This run uses the ASAP7 PDK with modified .lib files. The gates' delay, capacitance and power values were changed, so the results differ from those of the original ASAP7. The other PDK files (.lef, .gds, wire RC) are unchanged.

<file path="config.mk">
export PLATFORM = asap7
export DESIGN_NAME = mux_rr_arbiter_flat
export DESIGN_NICKNAME = d
export VERILOG_FILES = /design/src/rtl/mux_rr_arbiter_if.sv /design/src/rtl/mux_rr_arbiter.sv /design/src/flat_wrapper.sv
export SDC_FILE = /design/constraint.sdc
export NUM_CORES = 1
export LEC_CHECK = 0
export ABC_CLOCK_PERIOD_IN_PS = 800
export BUFFER_PORTS_ARGS = -buffer_cell BUFx2_ASAP7_75t_R
export CAP_MARGIN = 25
export CORE_ASPECT_RATIO = 0.75
export CORE_UTILIZATION = 29
export CORNER = TC
export CTS_CLUSTER_DIAMETER = 25
export DETAILED_ROUTE_END_ITERATION = 7
export GPL_ROUTABILITY_DRIVEN = 0
export SYNTH_ARGS = -nofsm -noshare
export SYNTH_HDL_FRONTEND = slang
export SYNTH_SLANG_ARGS = --single-unit
export TC_NLDM_LIB_FILES = /design/modified/asap7sc7p5t_AO_RVT_TT_nldm_211120.lib /design/modified/asap7sc7p5t_INVBUF_RVT_TT_nldm_220122.lib /design/modified/asap7sc7p5t_OA_RVT_TT_nldm_211120.lib /design/modified/asap7sc7p5t_SIMPLE_RVT_TT_nldm_211120.lib /design/modified/asap7sc7p5t_SEQ_RVT_TT_nldm_220123.lib
</file>
<file path="constraint.sdc">
# times in ps, capacitances in fF
create_clock -name clk_2 -period 800 [get_ports clk_2]
set_input_delay 40 -clock clk_2 [delete_from_list [all_inputs] [get_ports clk_2]]
set_output_delay 40 -clock clk_2 [all_outputs]
set_load 0.5 [all_outputs]
</file>
<file path="src/rtl/mux_rr_arbiter_if.sv">
// Requester-side bundle for the round-robin output arbiter: the request and
// packed data inputs plus the registered grant/channel outputs.
interface mux_rr_arbiter_if #(
  parameter int NREQ        = 4,
  parameter int NBITS_DATA  = 2,
  parameter int HOLD_CYCLES = 3
);
  localparam int IDX_W = $clog2(NREQ);
  localparam int CNT_W = $clog2(HOLD_CYCLES) + 1;

  logic [NREQ-1:0]            req;
  logic [NREQ*NBITS_DATA-1:0] data_in;
  logic [NREQ-1:0]            grant;
  logic                       grant_valid;
  logic [IDX_W-1:0]           grant_idx;
  logic [NBITS_DATA-1:0]      data_out;
  logic [CNT_W-1:0]           hold_cnt;

  // Requesters drive req/data_in and watch the grant and channel.
  modport master (
    output req, data_in,
    input  grant, grant_valid, grant_idx, data_out, hold_cnt
  );

  // The arbiter consumes requests and owns the channel outputs.
  modport slave (
    input  req, data_in,
    output grant, grant_valid, grant_idx, data_out, hold_cnt
  );
endinterface

</file>
<file path="src/rtl/mux_rr_arbiter.sv">
// Round-robin arbiter sharing one narrow registered output channel among
// NREQ requesters. A grant lasts at most HOLD_CYCLES cycles and is always
// followed by at least one idle cycle (break-before-make). Every output is a
// register, so downstream muxes can drive board pins straight from it.
// NREQ must be a power of two (>=2) so pointer arithmetic wraps naturally.
module mux_rr_arbiter #(
  parameter int NREQ        = 4,
  parameter int NBITS_DATA  = 2,
  parameter int HOLD_CYCLES = 3
) (
  input logic              clk_2,
  input logic              reset_n,
  mux_rr_arbiter_if.slave  bus
);
  localparam int IDX_W = $clog2(NREQ);
  localparam int CNT_W = $clog2(HOLD_CYCLES) + 1;

  typedef enum logic [0:0] {
    ST_IDLE = 1'b0,
    ST_BUSY = 1'b1
  } state_t;

  state_t                r_state;
  logic [NREQ-1:0]       r_grant;
  logic                  r_grant_valid;
  logic [IDX_W-1:0]      r_grant_idx;
  logic [IDX_W-1:0]      r_ptr;
  logic [NBITS_DATA-1:0] r_data;
  logic [CNT_W-1:0]      r_hold;

  logic [NBITS_DATA-1:0] w_slice [NREQ];
  logic [NREQ-1:0]       w_rot;
  logic [IDX_W-1:0]      w_off;
  logic [IDX_W-1:0]      w_sel;
  logic [IDX_W-1:0]      w_ptr_next;
  logic [NREQ-1:0]       w_sel_onehot;
  logic                  w_any;
  logic                  w_held_req;
  logic                  w_release;
  logic [NBITS_DATA-1:0] w_sel_data;
  logic [NBITS_DATA-1:0] w_held_data;

  // Per-requester lanes: data slices, and requests rotated so that lane 0 is
  // the requester the pointer currently favours.
  genvar gi;
  generate
    for (gi = 0; gi < NREQ; gi++) begin : g_lane
      assign w_slice[gi] = bus.data_in[gi*NBITS_DATA +: NBITS_DATA];
      assign w_rot[gi]   = bus.req[r_ptr + IDX_W'(gi)];
    end
  endgenerate

  // Find the lowest set bit of the rotated request vector (offset from ptr).
  always_comb begin
    w_off = '0;
    for (int i = NREQ - 1; i >= 0; i--) begin
      if (w_rot[i]) begin
        w_off = IDX_W'(i);
      end
    end
  end

  assign w_any        = |bus.req;
  assign w_sel        = r_ptr + w_off;
  assign w_ptr_next   = w_sel + IDX_W'(1);
  assign w_sel_onehot = {{(NREQ-1){1'b0}}, 1'b1} << w_sel;
  assign w_sel_data   = w_slice[w_sel];
  assign w_held_req   = bus.req[r_grant_idx];
  assign w_held_data  = w_slice[r_grant_idx];
  // A grant ends when its owner withdraws or the hold window is used up.
  assign w_release    = !w_held_req || (r_hold == '0);

  // Arbitration FSM: every channel output is loaded here, never decoded.
  always_ff @(posedge clk_2 or negedge reset_n) begin
    if (!reset_n) begin
      r_state       <= ST_IDLE;
      r_grant       <= '0;
      r_grant_valid <= 1'b0;
      r_grant_idx   <= '0;
      r_ptr         <= '0;
      r_data        <= '0;
      r_hold        <= '0;
    end else begin
      case (r_state)
        ST_IDLE: begin
          if (w_any) begin
            r_state       <= ST_BUSY;
            r_grant       <= w_sel_onehot;
            r_grant_valid <= 1'b1;
            r_grant_idx   <= w_sel;
            r_data        <= w_sel_data;
            r_hold        <= CNT_W'(HOLD_CYCLES - 1);
            r_ptr         <= w_ptr_next;
          end else begin
            r_grant       <= '0;
            r_grant_valid <= 1'b0;
            r_data        <= '0;
            r_hold        <= '0;
          end
        end
        ST_BUSY: begin
          if (w_release) begin
            // Index and pointer are kept so the last owner stays visible.
            r_state       <= ST_IDLE;
            r_grant       <= '0;
            r_grant_valid <= 1'b0;
            r_data        <= '0;
            r_hold        <= '0;
          end else begin
            r_hold        <= r_hold - CNT_W'(1);
            r_data        <= w_held_data;
          end
        end
        default: begin
          r_state       <= ST_IDLE;
          r_grant       <= '0;
          r_grant_valid <= 1'b0;
          r_data        <= '0;
          r_hold        <= '0;
        end
      endcase
    end
  end

  assign bus.grant       = r_grant;
  assign bus.grant_valid = r_grant_valid;
  assign bus.grant_idx   = r_grant_idx;
  assign bus.data_out    = r_data;
  assign bus.hold_cnt    = r_hold;

endmodule

</file>
<file path="src/flat_wrapper.sv">
// flat-port wrapper written by rule: the top's interface ports become plain ports
module mux_rr_arbiter_flat 
#(
  parameter int NREQ        = 4,
  parameter int NBITS_DATA  = 2,
  parameter int HOLD_CYCLES = 3
)
  (clk_2, reset_n, bus_req, bus_data_in, bus_grant, bus_grant_valid, bus_grant_idx, bus_data_out, bus_hold_cnt);
  mux_rr_arbiter_if #(.NREQ(NREQ), .NBITS_DATA(NBITS_DATA), .HOLD_CYCLES(HOLD_CYCLES)) bus_i ();
  input logic clk_2;
  input logic reset_n;
  input wire logic [$bits(bus_i.req)-1:0] bus_req;
  input wire logic [$bits(bus_i.data_in)-1:0] bus_data_in;
  output wire logic [$bits(bus_i.grant)-1:0] bus_grant;
  output wire logic [$bits(bus_i.grant_valid)-1:0] bus_grant_valid;
  output wire logic [$bits(bus_i.grant_idx)-1:0] bus_grant_idx;
  output wire logic [$bits(bus_i.data_out)-1:0] bus_data_out;
  output wire logic [$bits(bus_i.hold_cnt)-1:0] bus_hold_cnt;
  assign bus_i.req = bus_req;
  assign bus_i.data_in = bus_data_in;
  assign bus_grant = bus_i.grant;
  assign bus_grant_valid = bus_i.grant_valid;
  assign bus_grant_idx = bus_i.grant_idx;
  assign bus_data_out = bus_i.data_out;
  assign bus_hold_cnt = bus_i.hold_cnt;
  mux_rr_arbiter #(.NREQ(NREQ), .NBITS_DATA(NBITS_DATA), .HOLD_CYCLES(HOLD_CYCLES)) u_core (.clk_2(clk_2), .reset_n(reset_n), .bus(bus_i));
endmodule
</file>
<file path="asap7_excerpts/config.mk">
# From asap7/config.mk (excerpt)
# The design's config.mk overrides what is set with ?=.
export DONT_USE_CELLS          = *x1p*_ASAP7* *xp*_ASAP7*
export DONT_USE_CELLS          += SDF* ICG*
export IO_PLACER_H             ?= M4
export IO_PLACER_V             ?= M5
export MIN_ROUTING_LAYER       ?= M2
export MIN_CLK_ROUTING_LAYER   ?= M4
export MAX_ROUTING_LAYER       ?= M7
</file>
<file path="asap7_excerpts/tech.lef">
# From asap7/lef/asap7_tech_1x_201209.lef (excerpt)
LAYER M1
  TYPE ROUTING ;
  DIRECTION VERTICAL ;
  PITCH 0.036 ;
  WIDTH 0.018 ;
END M1
LAYER M2
  TYPE ROUTING ;
  DIRECTION HORIZONTAL ;
  WIDTH 0.018 ;
  PITCH 0.045 0.036 ;
END M2
LAYER M3
  TYPE ROUTING ;
  DIRECTION VERTICAL ;
  PITCH 0.036 ;
  WIDTH 0.018 ;
END M3
LAYER M4
  TYPE ROUTING ;
  DIRECTION HORIZONTAL ;
  PITCH 0.048 ;
  WIDTH 0.024 ;
END M4
LAYER M5
  TYPE ROUTING ;
  DIRECTION VERTICAL ;
  PITCH 0.048 ;
  WIDTH 0.024 ;
END M5
LAYER M6
  TYPE ROUTING ;
  DIRECTION HORIZONTAL ;
  PITCH 0.064 ;
  WIDTH 0.032 ;
END M6
LAYER M7
  TYPE ROUTING ;
  DIRECTION VERTICAL ;
  PITCH 0.064 ;
  WIDTH 0.032 ;
  TYPE ROUTING ;
  DIRECTION VERTICAL ;
END M7
# From asap7/lef/asap7sc7p5t_28_R_1x_220121a.lef (excerpt)
SITE asap7sc7p5t
  CLASS CORE ;
  SIZE 0.054 BY 0.270 ;
END asap7sc7p5t
</file>
<file path="asap7_excerpts/setRC.tcl">
# From asap7/setRC.tcl (excerpt)
# Resistance in kohm and capacitance in fF, per um of wire. Final timing uses extracted values instead.
set_layer_rc -layer M2 -resistance 4.62311E-02 -capacitance 1.84542E-01
set_layer_rc -layer M3 -resistance 3.63251E-02 -capacitance 1.53955E-01
set_layer_rc -layer M4 -resistance 2.03083E-02 -capacitance 1.89434E-01
set_layer_rc -layer M5 -resistance 1.93005E-02 -capacitance 1.71593E-01
set_layer_rc -layer M6 -resistance 1.18619E-02 -capacitance 1.76146E-01
set_layer_rc -layer M7 -resistance 1.25311E-02 -capacitance 1.47030E-01
set_wire_rc -signal -resistance 3.23151E-02 -capacitance 1.73323E-01
set_wire_rc -clock -resistance 5.13971E-02 -capacitance 1.44549E-01
</file>
<file path="asap7_excerpts/modified/cells.lib">
/* Modified .lib (not the original ASAP7 values) */
/* Excerpt of the modified library that the flow read. It holds, for a selection of cell families,
   the type with the most total area after synthesis (run 1). It also covers part of the worst setup
   path after layout (run 1). Some of that path's arcs have their delay table, with only the index
   points near the path's slews and loads. Of an arc's conditions, only those that set its delay on
   the path are kept. Further tables are examples, with their first few index points only. All files
   have the units and conditions of the first. Other cells, attributes and tables are omitted. */
/* /design/modified/asap7sc7p5t_AO_RVT_TT_nldm_211120.lib (modified) */
library (asap7sc7p5t_AO_RVT_TT_nldm_211120) {
  delay_model : table_lookup;
  capacitive_load_unit (1,ff);
  leakage_power_unit : "1pW";
  time_unit : "1ps";
  voltage_unit : "1V";
  nom_voltage : 0.7;
  lu_table_template (delay_template_7x7_x1) {
    variable_1 : input_net_transition;
    variable_2 : total_output_net_capacitance;
  }
  power_lut_template (power_template_7x7_x1) {
    variable_1 : input_transition_time;
    variable_2 : total_output_net_capacitance;
  }
  cell (AO21x1_ASAP7_75t_R) {
    area : 0.08748;
    leakage_power () {
      value : 87.3598;
    }
    pin (Y) {
      direction : output;
      function : "(A1 * A2) + (B)";
      max_capacitance : 46.08;
      internal_power () {
        related_pin : "B";
        when : "(!A1 * !A2)";
        rise_power (power_template_7x7_x1) {
          index_1 ("5, 10");
          index_2 ("0.72, 1.44, 2.88");
          values ( \
            "0.0960184, 0.0998697, 0.103023", \
            "0.0920664, 0.0957001, 0.0989691" \
          );
        }
      }
    }
    pin (A1) {
      direction : input;
      capacitance : 0.583826;
    }
    pin (A2) {
      direction : input;
      capacitance : 0.598521;
    }
    pin (B) {
      direction : input;
      capacitance : 0.599274;
    }
  }
  cell (AO221x2_ASAP7_75t_R) {
    area : 0.16038;
    pin (Y) {
      direction : output;
      function : "(A1 * A2) + (B1 * B2) + (C)";
      max_capacitance : 92.16;
      timing () {
        related_pin : "C";
        timing_sense : positive_unate;
        timing_type : combinational;
        when : "(A1 * !A2 * B1 * !B2)";
        cell_fall (delay_template_7x7_x1) {
          index_1 ("10, 20");
          index_2 ("1.44, 2.88, 5.76");
          values ( \
            "43.8774, 48.805, 56.604", \
            "46.7901, 51.7083, 59.5546" \
          );
        }
      }
    }
    pin (A1) {
      direction : input;
      capacitance : 0.494918;
    }
    pin (A2) {
      direction : input;
      capacitance : 0.458991;
    }
    pin (B1) {
      direction : input;
      capacitance : 0.543437;
    }
    pin (B2) {
      direction : input;
      capacitance : 0.508952;
    }
    pin (C) {
      direction : input;
      capacitance : 0.505347;
    }
  }
}
/* /design/modified/asap7sc7p5t_INVBUF_RVT_TT_nldm_220122.lib (modified) */
library (asap7sc7p5t_INVBUF_RVT_TT_nldm_211120) {
  lu_table_template (delay_template_7x7_x1) {
    variable_1 : input_net_transition;
    variable_2 : total_output_net_capacitance;
  }
  cell (BUFx6f_ASAP7_75t_R) {
    area : 0.1458;
    leakage_power () {
      value : 257.841;
    }
    pin (Y) {
      direction : output;
      function : "A";
      max_capacitance : 184.32;
      timing () {
        related_pin : "A";
        timing_sense : positive_unate;
        timing_type : combinational;
        cell_rise (delay_template_7x7_x1) {
          index_1 ("5, 10");
          index_2 ("2.88, 5.76, 11.52");
          values ( \
            "15.7171, 18.3081, 22.8583", \
            "17.5693, 20.1549, 24.7116" \
          );
        }
      }
    }
    pin (A) {
      direction : input;
      capacitance : 1.75619;
    }
  }
  cell (INVx1_ASAP7_75t_R) {
    area : 0.04374;
    leakage_power () {
      value : 37.8575;
    }
    pin (Y) {
      direction : output;
      function : "!A";
      max_capacitance : 46.08;
      timing () {
        related_pin : "A";
        timing_sense : negative_unate;
        timing_type : combinational;
        cell_rise (delay_template_7x7_x1) {
          index_1 ("5, 10");
          index_2 ("0.72, 1.44");
          values ( \
            "5.87108, 8.36506", \
            "7.39446, 9.87351" \
          );
        }
      }
    }
    pin (A) {
      direction : input;
      capacitance : 0.8617;
    }
  }
}
/* /design/modified/asap7sc7p5t_OA_RVT_TT_nldm_211120.lib (modified) */
library (asap7sc7p5t_OA_RVT_TT_nldm_211120) {
  lu_table_template (delay_template_7x7_x1) {
    variable_1 : input_net_transition;
    variable_2 : total_output_net_capacitance;
  }
  power_lut_template (power_template_7x7_x1) {
    variable_1 : input_transition_time;
    variable_2 : total_output_net_capacitance;
  }
  cell (OA211x2_ASAP7_75t_R) {
    area : 0.11664;
    leakage_power () {
      value : 66.5473;
    }
    pin (Y) {
      direction : output;
      function : "(A1 * B * C) + (A2 * B * C)";
      max_capacitance : 92.16;
      timing () {
        related_pin : "C";
        timing_sense : positive_unate;
        timing_type : combinational;
        when : "(A1 * A2 * B)";
        cell_fall (delay_template_7x7_x1) {
          index_1 ("40, 80");
          index_2 ("1.44, 2.88, 5.76");
          values ( \
            "61.7198, 66.7642, 74.7616", \
            "79.4732, 84.5997, 92.6114" \
          );
        }
      }
      internal_power () {
        related_pin : "C";
        when : "(!A1 * A2 * B)";
        rise_power (power_template_7x7_x1) {
          index_1 ("5, 10");
          index_2 ("1.44, 2.88");
          values ( \
            "0.207994, 0.214826", \
            "0.205816, 0.212802" \
          );
        }
      }
    }
    pin (A1) {
      direction : input;
      capacitance : 0.68821;
    }
    pin (A2) {
      direction : input;
      capacitance : 0.72884;
    }
    pin (B) {
      direction : input;
      capacitance : 0.555275;
    }
    pin (C) {
      direction : input;
      capacitance : 0.57028;
    }
  }
}
/* /design/modified/asap7sc7p5t_SIMPLE_RVT_TT_nldm_211120.lib (modified) */
library (asap7sc7p5t_SIMPLE_RVT_TT_nldm_211120) {
  lu_table_template (delay_template_7x7_x1) {
    variable_1 : input_net_transition;
    variable_2 : total_output_net_capacitance;
  }
  cell (AND2x2_ASAP7_75t_R) {
    area : 0.08748;
    leakage_power () {
      value : 91.3695;
    }
    pin (Y) {
      direction : output;
      function : "(A * B)";
      max_capacitance : 92.16;
      timing () {
        related_pin : "A";
        timing_sense : positive_unate;
        timing_type : combinational;
        cell_rise (delay_template_7x7_x1) {
          index_1 ("5, 10, 20");
          index_2 ("1.44, 2.88");
          values ( \
            "23.5459, 27.8878", \
            "25.0136, 29.3424", \
            "27.811, 32.1323" \
          );
        }
      }
    }
    pin (A) {
      direction : input;
      capacitance : 0.565491;
    }
    pin (B) {
      direction : input;
      capacitance : 0.615797;
    }
  }
  cell (NAND2x1_ASAP7_75t_R) {
    area : 0.08748;
    leakage_power () {
      value : 42.8807;
    }
    pin (Y) {
      direction : output;
      function : "(!A) + (!B)";
      max_capacitance : 46.08;
      timing () {
        related_pin : "A";
        timing_sense : negative_unate;
        timing_type : combinational;
        cell_rise (delay_template_7x7_x1) {
          index_1 ("20, 40, 80");
          index_2 ("0.72, 1.44");
          values ( \
            "16.8532, 20.0673", \
            "22.8247, 27.0927", \
            "31.2346, 37.2868" \
          );
        }
      }
    }
    pin (A) {
      direction : input;
      capacitance : 1.40606;
    }
    pin (B) {
      direction : input;
      capacitance : 1.40627;
    }
  }
  cell (NOR3x1_ASAP7_75t_R) {
    area : 0.16038;
    leakage_power () {
      value : 47.7799;
    }
    pin (Y) {
      direction : output;
      function : "(!A * !B * !C)";
      max_capacitance : 46.08;
      timing () {
        related_pin : "A";
        timing_sense : negative_unate;
        timing_type : combinational;
        cell_rise (delay_template_7x7_x1) {
          index_1 ("5, 10");
          index_2 ("0.72, 1.44, 2.88");
          values ( \
            "8.43028, 11.179, 16.5183", \
            "9.66929, 12.4942, 17.7939" \
          );
        }
      }
    }
    pin (A) {
      direction : input;
      capacitance : 1.67112;
    }
    pin (B) {
      direction : input;
      capacitance : 1.62333;
    }
    pin (C) {
      direction : input;
      capacitance : 1.5687;
    }
  }
  cell (OR2x2_ASAP7_75t_R) {
    area : 0.08748;
    leakage_power () {
      value : 126.156;
    }
    pin (Y) {
      direction : output;
      function : "(A) + (B)";
      max_capacitance : 92.16;
    }
    pin (A) {
      direction : input;
      capacitance : 0.547254;
    }
    pin (B) {
      direction : input;
      capacitance : 0.562425;
    }
  }
  cell (OR3x2_ASAP7_75t_R) {
    area : 0.10206;
    pin (Y) {
      direction : output;
      function : "(A) + (B) + (C)";
      max_capacitance : 92.16;
      timing () {
        related_pin : "C";
        timing_sense : positive_unate;
        timing_type : combinational;
        cell_rise (delay_template_7x7_x1) {
          index_1 ("10, 20");
          index_2 ("1.44, 2.88");
          values ( \
            "14.6932, 17.3457", \
            "17.4327, 20.0636" \
          );
        }
      }
    }
    pin (A) {
      direction : input;
      capacitance : 0.638777;
    }
    pin (B) {
      direction : input;
      capacitance : 0.595201;
    }
    pin (C) {
      direction : input;
      capacitance : 0.626908;
    }
  }
  cell (TIEHIx1_ASAP7_75t_R) {
    area : 0.04374;
    leakage_power () {
      value : 0.350733;
    }
    pin (H) {
      direction : output;
      function : "1";
    }
  }
  cell (XNOR2x2_ASAP7_75t_R) {
    area : 0.16038;
    leakage_power () {
      value : 134.826;
    }
    pin (Y) {
      direction : output;
      function : "(A * B) + (!A * !B)";
      max_capacitance : 92.16;
      timing () {
        related_pin : "A";
        timing_sense : positive_unate;
        timing_type : combinational;
        when : "B";
        cell_rise (delay_template_7x7_x1) {
          index_1 ("5, 10");
          index_2 ("1.44, 2.88, 5.76");
          values ( \
            "21.0035, 24.5481, 30.6354", \
            "22.1109, 25.655, 31.7435" \
          );
        }
      }
    }
    pin (A) {
      direction : input;
      capacitance : 1.21582;
    }
    pin (B) {
      direction : input;
      capacitance : 1.17544;
    }
  }
}
/* /design/modified/asap7sc7p5t_SEQ_RVT_TT_nldm_220123.lib (modified) */
library (asap7sc7p5t_SEQ_RVT_TT_nldm_220123) {
  lu_table_template (delay_template_7x7) {
    variable_1 : input_net_transition;
    variable_2 : total_output_net_capacitance;
  }
  power_lut_template (passive_power_template_7x1) {
    variable_1 : input_transition_time;
  }
  cell (DFFASRHQNx1_ASAP7_75t_R) {
    area : 0.37908;
    leakage_power () {
      value : 141.392;
    }
    pin (QN) {
      direction : output;
      function : "IQN";
      max_capacitance : 46.08;
      timing () {
        related_pin : "CLK";
        timing_sense : non_unate;
        timing_type : rising_edge;
        cell_fall (delay_template_7x7) {
          index_1 ("10, 20, 40, 80");
          index_2 ("5.76, 11.52");
          values ( \
            "65.0759, 82.1553", \
            "67.7328, 84.8136", \
            "72.2134, 89.3063", \
            "78.7108, 95.8065" \
          );
        }
      }
    }
    pin (CLK) {
      direction : input;
      capacitance : 0.694349;
      internal_power () {
        when : "(!D * !RESETN * !SETN * !QN)";
        rise_power (passive_power_template_7x1) {
          index_1 ("5, 10, 20");
          values ( \
            "0.202931, 0.200722, 0.197013" \
          );
        }
      }
    }
    pin (D) {
      direction : input;
      capacitance : 0.842519;
    }
    pin (RESETN) {
      direction : input;
      capacitance : 1.10968;
    }
    pin (SETN) {
      direction : input;
      capacitance : 1.61918;
    }
    ff (IQN,IQNN) {
      clear : "!SETN";
      clocked_on : "CLK";
      next_state : "!D";
      preset : "!RESETN";
    }
  }
}
</file>
Results with the modified .lib:
# Word-level counts from Yosys, hierarchy flattened
# Index checks and enable logic that the tools add are counted.
totals:
  inputBits: 14
  register_bits: 15
classes:
  eq_ne: 1
  reduce_logical: 5
  muxes: 34
  add_sub_neg: 6
  bitwise: 3
  n_shift: 1
  magnitude_cmp: 7
ops:
  columns: ["cell", "count"]
  rows:
  - ["2-bit 2-to-1 mux", 11]
  - ["2-bit by 3-bit < comparator with 1-bit output, second input constant", 5]
  - ["1-bit binary-select mux with 2-bit select", 5]
  - ["2-bit binary-select mux with 2-bit select", 2]
  - ["1-bit 2-to-1 mux", 8]
  - ["4-bit 2-to-1 mux", 2]
  - ["4-bit case mux with 2 select lines", 1]
  - ["3-bit >= comparator, second input constant", 2]
  - ["2-bit inverter with 3-bit output", 2]
  - ["3-bit case mux with 2 select lines", 1]
  - ["2-bit by 1-bit adder with 2-bit output, second input constant", 2]
  - ["2-bit adder, second input constant", 2]
  - ["1-bit case mux with 2 select lines", 2]
  - ["2-bit case mux with 2 select lines", 1]
  - ["4-bit OR reduction", 1]
  - ["1-bit by 2-bit left shift with 4-bit output, first input constant", 1]
  - ["3-bit zero test", 1]
  - ["3-bit 2-to-1 mux", 1]
  - ["3-bit by 1-bit subtractor with 3-bit output, second input constant", 1]
  - ["2-bit adder", 1]
  - ["2-bit != test, second input constant", 1]
  - ["2-bit AND reduction", 1]
  - ["1-bit zero test", 1]
  - ["1-bit logical OR", 1]
  - ["1-bit inverter", 1]

# Longest topological paths before layout
# Gate-level depths: netlist (run 1).
depth:
  word_depth: 14
  ltp_mapped: 7
  mapped_depth_nobuf: 6

# Worst setup path after synthesis (run 1)
# No wires, ideal clock.
synth_path:
  path_kind: "flip-flop to flip-flop"
  start: "reg u_core.r_grant_idx[0] (netlist: u_core.bus.grant_idx[0])"
  end: "reg u_core.r_data[1] (netlist: u_core.bus.data_out[1])"
  path_stages_with_launch: 8
  t_arrival_ps: 267.2
  setup_slack_ps: 513.9
  n_path_buf: 1
  period_less_slack_ps: 286.1
  t_required_ps: 781.1
  cell_sequence: "DFFASRHQNx1 BUFx6f NAND2x1 OA211x2 OR3x2 AOI21x1 OA211x2 AO221x2"
synth_via:
  elab_chain_cells: 6
synth_lines:
  columns: ["item", "line_no", "rtl"]
  rows:
  - ["from (decl)", "mux_rr_arbiter.sv:26", "logic [IDX_W-1:0] r_grant_idx;"]
  - ["from (signal assigned)", "mux_rr_arbiter.sv:90", "r_grant_idx <= w_sel;"]
  - ["2-bit inverter with 3-bit output (implied by the code) or 1-bit binary-select mux with 2-bit select (tied branches)", "mux_rr_arbiter.sv:69, mux_rr_arbiter.sv:68", null]
  - ["2-bit binary-select mux with 2-bit select or 1-bit 2-to-1 mux (tied branches)", "mux_rr_arbiter.sv:69, mux_rr_arbiter.sv:68", null]
  - ["2-bit 2-to-1 mux (implied by the code) or 1-bit zero test (tied branches)", "mux_rr_arbiter.sv:69, mux_rr_arbiter.sv:71", null]
  - ["2-bit 2-to-1 mux (implied by the code) or 1-bit logical OR (tied branches)", "mux_rr_arbiter.sv:69, mux_rr_arbiter.sv:71", null]
  - ["2-bit 2-to-1 mux *", "mux_rr_arbiter.sv:102", "if (w_release) begin"]
  - ["2-bit case mux with 2 select lines *", "mux_rr_arbiter.sv:84", "case (r_state)"]
  - ["to (signal assigned)", "mux_rr_arbiter.sv:91", "r_data <= w_sel_data;"]
  - ["to (signal assigned)", "mux_rr_arbiter.sv:111", "r_data <= w_held_data;"]
  - ["to (decl)", "mux_rr_arbiter.sv:28", "logic [NBITS_DATA-1:0] r_data;"]
# Mark *: on every way between the ends. The rest lies on a longest branch, timed or not. The select of a mux whose other input is x is not followed.
# A chain may end at the register's enable or synchronous reset.

# Worst setup path after layout (run 1)
# Ends and elaborated chain as after synthesis.

# The excerpt's cells in the synthesized netlist (run 1)
synth_cells_by_type:
  columns: ["cell", "count", "area_um2"]
  rows:
  - ["DFFASRHQNx1", 15, 5.686]
  - ["AO21x1", 16, 1.400]
  - ["OA211x2", 7, 0.816]
  - ["INVx1", 18, 0.787]
  - ["AND2x2", 7, 0.612]
  - ["NAND2x1", 6, 0.525]
  - ["OR2x2", 6, 0.525]
  - ["AO221x2", 2, 0.321]
  - ["XNOR2x2", 2, 0.321]
  - ["BUFx6f", 2, 0.292]
  - ["NOR3x1", 1, 0.160]
  - ["OR3x2", 1, 0.102]
  - ["TIEHIx1", 1, 0.044]
  - ["other types (13)", 30, 3.106]
  - ["all cells", 114, 14.697]

# Worst setup path after layout (run 1), arc by arc
# With extracted wires. A load is pins plus wire; the timer also models wire resistance, so a delay can differ from the table's value at that load.
layout_path_start:
  path_kind: "flip-flop to flip-flop"
  launch_clock_arrival_ps: 51.3
layout_path_arcs:
  columns: ["cell", "arc", "edges", "input_wire_delay_ps", "input_transition_ps", "fanout", "output_load_fF", "arc_delay_ps", "out_arrival_ps"]
  rows:
  - ["DFFASRHQNx1", "CLK to QN", "rise to fall", 0.0, 34.9, 10, 9.63, 82.1, 133.5]
  - ["NAND2x1", "A to Y", "fall to rise", 0.5, 67.7, 1, 0.61, 27.8, 161.8]
  - ["OA211x2", "B to Y", "rise to rise", 0.0, 27.1, 1, 0.81, 37.7, 199.6]
  - ["OR3x2", "C to Y", "rise to rise", 0.1, 16.2, 2, 2.88, 18.9, 218.6]
  - ["AOI21x1", "B to Y", "rise to fall", 0.2, 13.7, 10, 7.29, 30.6, 249.4]
  - ["OA211x2", "C to Y", "fall to fall", 0.3, 64.6, 1, 0.62, 69.7, 319.4]
  - ["AO221x2", "C to Y", "fall to fall", 0.0, 16.7, 1, 0.94, 44.1, 363.5]
layout_path_end:
  t_arrival_ps: 363.6
  t_required_ps: 851.0
  setup_slack_ps: 487.4

Results with the modified .lib:
==> results of run 1 <==
stage by stage:
stage / util (%) / std cells
floorplan: - / 128
global placement: 37.24 / 194
detailed placement: 37.24 / 194
CTS: 37.84 / 198
global route: 37.84 / 198
finish: 37.84 / 198
cell type report:
cell class                      instances  share of cell area, %
Sequential cell                        15                  31.03
Inverter                               19                  4.694
Multi-Input combinational cell         76                  42.16
Timing Repair Buffer                   25                  9.944
Tie cell                               15                  3.580
Clock buffer                            4                  1.591
Tap cell                               44                  7.001
power breakdown:
group	switching, mW	total (mW)	leakage (nW)	internal [mW]
clock network	0.00904	0.0143	0.172	0.00530
registers	0.0139	0.0400	1.22	0.0261
logic	0.0402	0.0871	5.53	0.0468
critical path: cells and delay by family (launching register included):
family	cells	cell delay, ps
AOI/OAI and AO/OA	4	182
DFF	1	82
and+or+nand+nor	2	47
layer usage:
| layer | vias up | part of all wire (%) |
|---|---|---|
| M7 | - | 0 |
| M6 | 0 | 0 |
| M5 | 0 | 2.1 |
| M4 | 13 | 8.6 |
| M3 | 50 | 45 |
| M2 | 624 | 43 |
| M1 | 454 | - |
kinds of logic (layout without fill, tap and decap cells):
| kind of cell | after synthesis | after routing |
|---|---|---|
| compound gates | 42 | 42 |
| simple gates | 32 | 32 |
| buf+inv | 22 | 48 |
| flops | 15 | 15 |
| xor+xnor | 2 | 2 |
| other cells | 1 | 15 |
synth_stat cells:
cell type and number:
OAI21x1 4, DFFASRHQNx1 15, BUFx3 1, OAI22x1 1, OR3x2 1, AND4x1 1, OR3x1 3, AOI21x1 3
OA21x2 6, BUFx6f 2, AO22x1 1, NAND2x1 6, AND3x1 5, NOR2x1 1, AO21x1 16, AO32x1 2
NOR3x1 1, OA211x2 7, TIEHIx1 1, OR2x4 1, AO221x2 2, INVx3 1, INVx1 18, XNOR2x2 2
OR2x2 6, AND2x2 7
sequential cells by signal (all words and copies together), names as in the netlist:
name	count
u_core.bus.grant	4
u_core.bus.hold_cnt	3
u_core.bus.data_out	2
u_core.bus.grant_idx	2
u_core.r_ptr	2
u_core.bus.grant_valid	1
u_core.r_state	1
placed cells by master (no fill, tap or decap):
cell type / Yosys / final
BUFx2: 0 / 29
INVx1: 18 / 18
AO21x1: 16 / 16
DFFASRHQNx1: 15 / 15
TIEHIx1: 1 / 15
AND2x2: 7 / 7
OA211x2: 7 / 7
NAND2x1: 6 / 6
OR2x2: 6 / 6
OA21x2: 6 / 6
AND3x1: 5 / 5
OAI21x1: 4 / 4
AOI21x1: 3 / 3
OR3x1: 3 / 3
XNOR2x2: 2 / 2
AO221x2: 2 / 2
AO32x1: 2 / 2
INVx3: 1 / 1
OR3x2: 1 / 1
OR2x4: 1 / 1
AO22x1: 1 / 1
NOR2x1: 1 / 1
NOR3x1: 1 / 1
OAI22x1: 1 / 1
AND4x1: 1 / 1
worst paths after layout:
kind	start	to	cells past startpoint	slack, ps
min in group clk_2	bus_data_in[5]	u_core.bus.data_out[1]	3	47
min	reset_n	u_core.bus.grant[1]	1	4
min reg2reg	u_core.bus.grant[1]	u_core.bus.grant[1]	1	55
max	u_core.bus.grant_idx[0]	u_core.bus.data_out[1]	6	487
max in group asynchronous	reset_n	u_core.bus.grant_idx[1]	1	770
max reg2reg	u_core.bus.grant_idx[0]	u_core.bus.data_out[1]	6	487
==> results.sh, run 1 <==
export IMPL_cpMostUsedCell="OA211x2"
export IMPL_wl_per_cell_um=1.465
export IMPL_p_leak_nw=6.929
export IMPL_slowest_stage="DFFASRHQNx1"
export IMPL_fin_crit_sh_pct=39.08
export IMPL_grt_pass1_wl_um=494
export IMPL_path_cells="NAND2x1 -> OA211x2 -> OR3x2 -> AOI21x1 -> OA211x2 -> AO221x2"
export IMPL_syn_inst=114
export IMPL_dp_slack_ps=489.2
export IMPL_nNetsFinal=169
export IMPL_n_antenna_cell=0
export IMPL_avgViaCountPerCell=5.763
export IMPL_avgSynthCellArea_um2=0.1289
export IMPL_synth_xor_area_share_pct=2.183
export IMPL_synth_seq_cells=15
export IMPL_vdd_ir_drop_worst_v=0.001704
export IMPL_htree_levels=1
export IMPL_grtUsagem2_pct=10.82
export IMPL_yosysTopAreaCell="DFFASRHQNx1"
export IMPL_end_kind="flip-flop"
export IMPL_max_cap_violations=0
export IMPL_cts_setup_buffers=0
export IMPL_dpl_hpwl_um=240.6
export IMPL_drtIter0Drc=37
export IMPL_regArea_um2=5.686
export IMPL_hold_ws_ps=4.479
export IMPL_path_class="flip-flop to flip-flop"
export IMPL_cts_resized=0
export IMPL_place_area_um2=18.04
export IMPL_cts_inserted_buffers=3
export IMPL_die_height_um=8.165
export IMPL_total_power_mw=0.1414
export IMPL_fin_ws_ps=487.4
export IMPL_synth_area_top_cells="DFFASRHQNx1, AO21x1, OA211x2"
export IMPL_clockBufferDepth=2
export IMPL_multi_input_area_um2=7.727
export IMPL_root_buffer="BUFx2"
export IMPL_netlist_area_um2=14.70
export IMPL_hold_path_class="primary input to async pin"
export IMPL_yosys_warnings=1
export IMPL_synth_fa_ha_area_share_pct=0
export IMPL_first_global_vias=1111
export IMPL_synth_cell_types=26
export IMPL_hold_viol_final=0
export IMPL_chipWidth_um=10.22
export IMPL_clock_fmax_mhz=3199
export IMPL_ys_seq_area_share_pct=38.69
export IMPL_synth_comb_area_leader="compound AO/OA/AOI/OAI gates"
export IMPL_grt_setup_unrepaired="no"
export IMPL_grt_start_max_net_pins=16
export IMPL_yosys_area_share_simple_pct=19.94
export IMPL_period_needed_ps=312.6
export IMPL_grt_usage_pct=4.592
export IMPL_synth_top_area_share_pct=38.69
export IMPL_dr_pass1_iters=2
export IMPL_vias=1141
export IMPL_std_cell_rows=22
export IMPL_path_clk_slew_ps=36
export IMPL_cp_arrival_ps=364
export IMPL_overflow=0
export IMPL_finClkSkew_ps=4.891
export IMPL_tritoncts="built"
export IMPL_required_ps=851
export IMPL_busiest_layer="M2"
export IMPL_tns_ps=0
export IMPL_m3_usage_pct=8.321
export IMPL_startpoint_type="flip-flop"
export IMPL_drt_m2_wl_um=126
export IMPL_crit_fanout=10
export IMPL_relSlewSlack_pct=68.79
export IMPL_drt_total_wl_um=290
export IMPL_areaGrowthSynthToFinish_pct=24.70
export IMPL_port_buffer_count=25
export IMPL_powerDensity_nw_per_um2=7716
export IMPL_synth_compound_area_share_pct=30.46
export IMPL_route_m3_wl_um=131
export IMPL_cts_sinks=15
export IMPL_remaining_drc_errors=0
export IMPL_hold_buffers=0
export IMPL_route_m4_wl_um=25
export IMPL_ios=26
export IMPL_fin_area_um2=18.33
export IMPL_critPathMaxStageDelay_ps=82
export IMPL_initial_core_util_pct=30.34
export IMPL_maxSlewViolCount=0
export IMPL_drive_gt1_share_pct=40.26
export IMPL_core_area_um2=48.43
export IMPL_die_area_um2=83.45
export IMPL_fillers=254
export IMPL_insertion_delay_ps=52
export IMPL_outcome="completed"
export IMPL_antenna_left=0
export IMPL_worst_pin_slew_ps=99.87
export IMPL_setup_viol=0
export IMPL_use_m4_pct=2.605
Power figures use the tool's default switching activity.
==> run 2: changes to the inputs <==
--- a/config.mk
+++ b/config.mk
@@ -5,7 +5,7 @@
 export SDC_FILE = /design/constraint.sdc
 export NUM_CORES = 1
 export LEC_CHECK = 0
-export ABC_CLOCK_PERIOD_IN_PS = 800
+export ABC_CLOCK_PERIOD_IN_PS = 304
 export BUFFER_PORTS_ARGS = -buffer_cell BUFx2_ASAP7_75t_R
 export CAP_MARGIN = 25
 export CORE_ASPECT_RATIO = 0.75
==> constraint.sdc (replaced) <==
# times in ps, capacitances in fF
create_clock -name clk_2 -period 304 [get_ports clk_2]
set_input_delay 15.2 -clock clk_2 [delete_from_list [all_inputs] [get_ports clk_2]]
set_output_delay 15.2 -clock clk_2 [all_outputs]
set_load 0.5 [all_outputs]
Results with the modified .lib:
==> run 2 against run 1 <==
  * Combinational power rose to 2.8 times the previous value
  * Clock power rose to 2.7 times the previous value
  * Cell count rose by 2.0%
  * Highest routed layer unchanged
  * Global-route usage barely moved
  * Register-to-register slack got worse by 480 ps
  * Largest cell class unchanged
==> results.sh, run 2 (synthesis results as in run 1) <==
export IMPL_startpoint_type="flip-flop"
export IMPL_dr_pass1_iters=3
export IMPL_insertion_delay_ps=52
export IMPL_crit_path_start="u_core.r_ptr[1]"
export IMPL_areaGrowthSynthToFinish_pct=26.88
export IMPL_die_area_um2=83.45
export IMPL_clock_fmax_mhz=3409
export IMPL_outcome="completed"
export IMPL_hold_path_class="primary input to async pin"
export IMPL_initial_core_util_pct=30.34
export IMPL_hold_viol_final=0
export IMPL_std_cell_rows=22
export IMPL_crit_fanout=8
export IMPL_grt_start_max_net_pins=16
export IMPL_cts_sinks=15
export IMPL_clockBufferDepth=2
export IMPL_end_kind="flip-flop"
export IMPL_dpl_hpwl_um=238
export IMPL_route_m3_wl_um=125
export IMPL_grt_setup_unrepaired="no"
export IMPL_relSlewSlack_pct=69.59
export IMPL_r2r_start="u_core.r_ptr[1]"
export IMPL_die_height_um=8.165
export IMPL_avgViaCountPerCell=5.708
export IMPL_fin_crit_sh_pct=96.49
export IMPL_fin_ws_ps=10.68
export IMPL_cts_setup_buffers=0
export IMPL_timing_rr_end="u_core.bus.grant[3]"
export IMPL_most_common_layout_cells="BUFx2, INVx1, AO21x1, DFFASRHQNx1, TIEHIx1"
export IMPL_final_common_cell="BUFx2"
export IMPL_drive_gt1_share_pct=41.77
export IMPL_tritoncts="built"
export IMPL_largest_reg_flops=4
export IMPL_antenna_left=0
export IMPL_path_class="flip-flop to flip-flop"
export IMPL_fillers=261
export IMPL_drt_m2_wl_um=112
export IMPL_htree_levels=1
export IMPL_worst_pin_slew_ps=97.32
export IMPL_path_clk_slew_ps=36
export IMPL_setup_viol=0
export IMPL_vias=1153
export IMPL_route_m4_wl_um=37
export IMPL_maxSlewViolCount=0
export IMPL_finClkSkew_ps=4.322
export IMPL_vdd_ir_drop_worst_v=0.005014
export IMPL_r2r_cells=6
export IMPL_period_needed_ps=293.3
export IMPL_p_leak_nw=7.177
export IMPL_r2r_slack_ps=11
export IMPL_chipWidth_um=10.22
export IMPL_port_buffer_count=25
export IMPL_nNetsFinal=173
export IMPL_remaining_drc_errors=0
export IMPL_grt_pass1_wl_um=493
export IMPL_cp_arrival_ps=330
export IMPL_root_buffer="BUFx2"
export IMPL_first_global_vias=1130
export IMPL_max_cap_violations=0
export IMPL_drt_total_wl_um=284
export IMPL_overflow=0
export IMPL_tns_ps=0
export IMPL_powerDensity_nw_per_um2=20300
export IMPL_ios=26
export IMPL_cts_inserted_buffers=3
export IMPL_grt_usage_pct=4.595
export IMPL_drtIter0Drc=28
export IMPL_required_ps=341
export IMPL_core_area_um2=48.43
export IMPL_n_antenna_cell=0
export IMPL_wl_per_cell_um=1.406
export IMPL_dp_slack_ps=15.45
==> run 2: cell types whose count changed in the layout (fill, tap and decap cells not counted) <==
cell	before	now
BUFx3	0	2
BUFx2	29	31
==> run 2: worst max-delay path, stage by stage, from the launching register on <==
cell and delay (ps):
DFFASRHQNx1 79, OA21x2 39, OR3x1 23, OA211x2 47, OAI21x1 22, AND4x1 44
AO21x1 23
==> run 2: layout make-up <==
cell class | instances | area [um^2] | share of cell area (%)
Timing Repair Buffer | 29 | 2.143 | 11.49
Multi-Input combinational cell | 76 | 7.727 | 41.44
Inverter | 19 | 0.8602 | 4.613
Clock buffer | 4 | 0.2916 | 1.564
Sequential cell | 15 | 5.686 | 30.49
Tap cell | 44 | 1.283 | 6.880
Tie cell | 15 | 0.6561 | 3.518
==> run 2: worst max-delay path by stage <==
stage / end / slack, ps / cells after the start
floorplan: u_core.bus.data_out[1] / 18 / 7
global placement: u_core.bus.grant[3] / 20 / 6
detailed placement: u_core.bus.grant[3] / 15 / 6
CTS: u_core.bus.grant[3] / 10 / 6
global route: u_core.bus.grant[3] / 0.03 / 6
finish: u_core.bus.grant[3] / 11 / 6
==> run 2: routing by layer <==
layer / track usage [%] / share of wire (%)
M2: 10.17 / 39
M3: 8.548 / 44
M4: 2.705 / 13
M5: 1.176 / 3.2
M6: 0 / 0
M7: 0 / 0
==> run 2: through the flow <==
step	hold slack [ps]	cell area [um^2]	instances	power, mW	util [%]
after floorplan	-1.519	15.31	128	0.2984	-
after global placement	41.33	18.21	196	0.3414	37.60
after detailed placement	41.74	18.21	196	0.3431	37.60
after CTS	16.90	18.65	202	0.3815	38.50
after global routing	16.18	18.65	202	0.3958	38.50
final	16.97	18.65	202	0.3786	38.50
==> run 2: power breakdown <==
group / switching [mW] / leakage, nW / total [mW] / internal, mW
sequential: 0.0320 / 1.22 / 0.101 / 0.0687
combinational: 0.111 / 5.78 / 0.240 / 0.128
clock: 0.0244 / 0.172 / 0.0384 / 0.0139
==> run 2: timing repair <==
item,in CTS,in global routing
hold buffers,2,0
endpoints found under the hold margin,15,0
resized for setup,0,0
==> run 3: changes to the inputs <==
--- a/config.mk
+++ b/config.mk
@@ -8,12 +8,15 @@
 export ABC_CLOCK_PERIOD_IN_PS = 304
 export BUFFER_PORTS_ARGS = -buffer_cell BUFx2_ASAP7_75t_R
 export CAP_MARGIN = 25
+export CELL_PAD_IN_SITES_DETAIL_PLACEMENT = 0
+export CELL_PAD_IN_SITES_GLOBAL_PLACEMENT = 1
 export CORE_ASPECT_RATIO = 0.75
 export CORE_UTILIZATION = 29
 export CORNER = TC
 export CTS_CLUSTER_DIAMETER = 25
 export DETAILED_ROUTE_END_ITERATION = 7
 export GPL_ROUTABILITY_DRIVEN = 0
+export PLACE_DENSITY_LB_ADDON = 0.1
 export SYNTH_ARGS = -nofsm -noshare
 export SYNTH_HDL_FRONTEND = slang
 export SYNTH_SLANG_ARGS = --single-unit
Results with the modified .lib:
==> run 3 against run 2 <==
  * Die area unchanged
  * Register-to-register slack better by 3 ps
  * Sequential power about the same
  * Flip-flop and latch count unchanged
  * Cell area up 1.2%
  * Core utilization up 0.45 points
  * Worst hold slack worse by 4.0 ps
  * Power up 4.3%
  * Largest cell class unchanged
  * Largest power group unchanged
  * Highest routed layer unchanged
==> results.sh, run 3 (synthesis results as in run 1) <==
export IMPL_outcome="completed"
export IMPL_cpMostUsedCell="NAND2x1"
export IMPL_p_int_mw=0.2242
export IMPL_die_height_um=8.165
export IMPL_root_buffer="BUFx2"
export IMPL_vdd_ir_drop_worst_v=0.004061
export IMPL_areaGrowthSynthToFinish_pct=28.37
export IMPL_critPathMaxStageDelay_ps=72
export IMPL_hold_buffers=2
export IMPL_cts_inserted_buffers=3
export IMPL_drtIter0Drc=22
export IMPL_chipWidth_um=10.22
export IMPL_wl_per_cell_um=1.522
export IMPL_powerDensity_nw_per_um2=20920
export IMPL_avgViaCountPerCell=5.655
export IMPL_fin_cells=203
export IMPL_finClkSkew_ps=5.288
export IMPL_overflow=0
export IMPL_vias=1148
export IMPL_regArea_um2=5.686
export IMPL_cp_arrival_ps=340
export IMPL_port_buffer_count=25
export IMPL_ios=26
export IMPL_dp_cells=197
export IMPL_fin_crit_sh_pct=95.47
export IMPL_first_global_vias=1043
export IMPL_seqPwrFrac_pct=24.8
export IMPL_cpLargestDelayFamily="compound AO/OA/AOI/OAI gates"
export IMPL_n_antenna_cell=0
export IMPL_dpl_hpwl_um=249.3
export IMPL_hold_viol_final=0
export IMPL_grt_setup_unrepaired="no"
export IMPL_max_cap_violations=0
export IMPL_fillers=269
export IMPL_core_area_um2=48.43
export IMPL_clockPowerShare_pct=13.1
export IMPL_grt_pass1_wl_um=495
export IMPL_multi_input_area_um2=7.727
export IMPL_period_needed_ps=290.2
export IMPL_crit_buf_inv=0
export IMPL_drive_gt1_share_pct=42.14
export IMPL_combPwrFrac_pct=62.0
export IMPL_crit_fanout=7
export IMPL_clockBufferDepth=2
export IMPL_startpoint_type="flip-flop"
export IMPL_p_leak_nw=7.394
export IMPL_cts_resized=0
export IMPL_setup_viol=0
export IMPL_clock_fmax_mhz=3446
export IMPL_place_area_um2=18.30
export IMPL_tns_ps=0
export IMPL_relSlewSlack_pct=68.56
export IMPL_required_ps=354
export IMPL_most_common_layout_cells="BUFx2, INVx1, AO21x1, DFFASRHQNx1, TIEHIx1"
export IMPL_grt_usage_pct=4.768
export IMPL_fin_area_um2=18.87
export IMPL_htree_levels=1
export IMPL_switching_share_pct=43.21
export IMPL_slowest_stage="DFFASRHQNx1"
export IMPL_hold_ws_ps=12.98
export IMPL_cts_setup_buffers=0
export IMPL_drt_total_wl_um=309
export IMPL_remaining_drc_errors=0
export IMPL_worst_pin_slew_ps=100.6
export IMPL_final_common_cell="BUFx2"
export IMPL_insertion_delay_ps=54
export IMPL_path_class="flip-flop to flip-flop"
export IMPL_power_switching_mw=0.1706
export IMPL_path_clk_slew_ps=41
export IMPL_initial_core_util_pct=30.34
export IMPL_tritoncts="built"
export IMPL_end_kind="flip-flop"
export IMPL_path_cells="NAND2x1 -> OAI21x1 -> AOI21x1 -> NAND2x1 -> AO21x1 -> AO221x2"
export IMPL_hold_path_class="primary input to async pin"
export IMPL_largest_reg_flops=4
export IMPL_std_cell_rows=22
export IMPL_dr_pass1_iters=2
export IMPL_fin_ws_ps=13.77
export IMPL_maxSlewViolCount=0
export IMPL_cts_sinks=15
export IMPL_antenna_left=0
export IMPL_die_area_um2=83.45
export IMPL_nNetsFinal=174
export IMPL_dp_slack_ps=20.21
export IMPL_grt_start_max_net_pins=16
-- run 3: cell count changes in the layout (fill, tap and decap cells not counted) --
| cell | change |
|---|---|
| BUFx3 | +1 |
| BUFx10 | +1 |
| BUFx2 | -1 |
-- run 3: layout make-up --
cell class | count | area share [%]
flip-flops and latches | 15 | 30.14
multi-input cells | 76 | 40.96
inverters | 19 | 4.560
tie cells | 15 | 3.478
well taps | 44 | 6.801
clock buffers | 4 | 2.241
repair buffers | 30 | 11.82
-- run 3: power by group through the flow --
| stage | registers, mW | clock network (mW) | logic [mW] |
|---|---|---|---|
| final | 0.0980 | 0.0518 | 0.245 |
| after global routing | 0.101 | 0.0543 | 0.256 |
| after CTS | 0.0983 | 0.0527 | 0.247 |
| after detailed placement | 0.0996 | 0 | 0.247 |
| after global placement | 0.0996 | 0 | 0.248 |
| after floorplan | 0.0912 | 0 | 0.207 |
-- run 3: stage by stage --
step | power (mW) | util, %
detailed placement | 0.3467 | 37.78
global placement | 0.3478 | 37.78
global route | 0.4113 | 38.95
floorplan | 0.2984 | -
CTS | 0.3984 | 38.95
finish | 0.3947 | 38.95
-- run 3: worst min-delay path: cells and delay by family --
family / cells / cell delay [ps]
buffers and inverters: 3 / 84
-- run 3: final timing paths --
kind / start / to / slack (ps) / cells after the start
worst max-delay path: u_core.r_ptr[0] / u_core.bus.data_out[0] / 14 / 6
worst min-delay path: reset_n / u_core.bus.hold_cnt[1] / 13 / 3
worst max register to register: u_core.r_ptr[0] / u_core.bus.data_out[0] / 14 / 6
worst min register to register: u_core.bus.grant[1] / u_core.bus.grant[1] / 53 / 1
max in group asynchronous: reset_n / u_core.bus.grant_idx[1] / 265 / 3
min in group clk_2: bus_data_in[5] / u_core.bus.data_out[1] / 18 / 3
-- run 3: metal layers --
metal	share of wire (%)	wire length [um]	up-vias	global-route usage [%]
M6	0	0	0	0
M5	4.9	15	0	2.302
M3	41	126	61	7.678
M1	-	-	464	-
M7	0	0	-	0
M2	44	136	609	11.61
M4	10	31	14	2.154
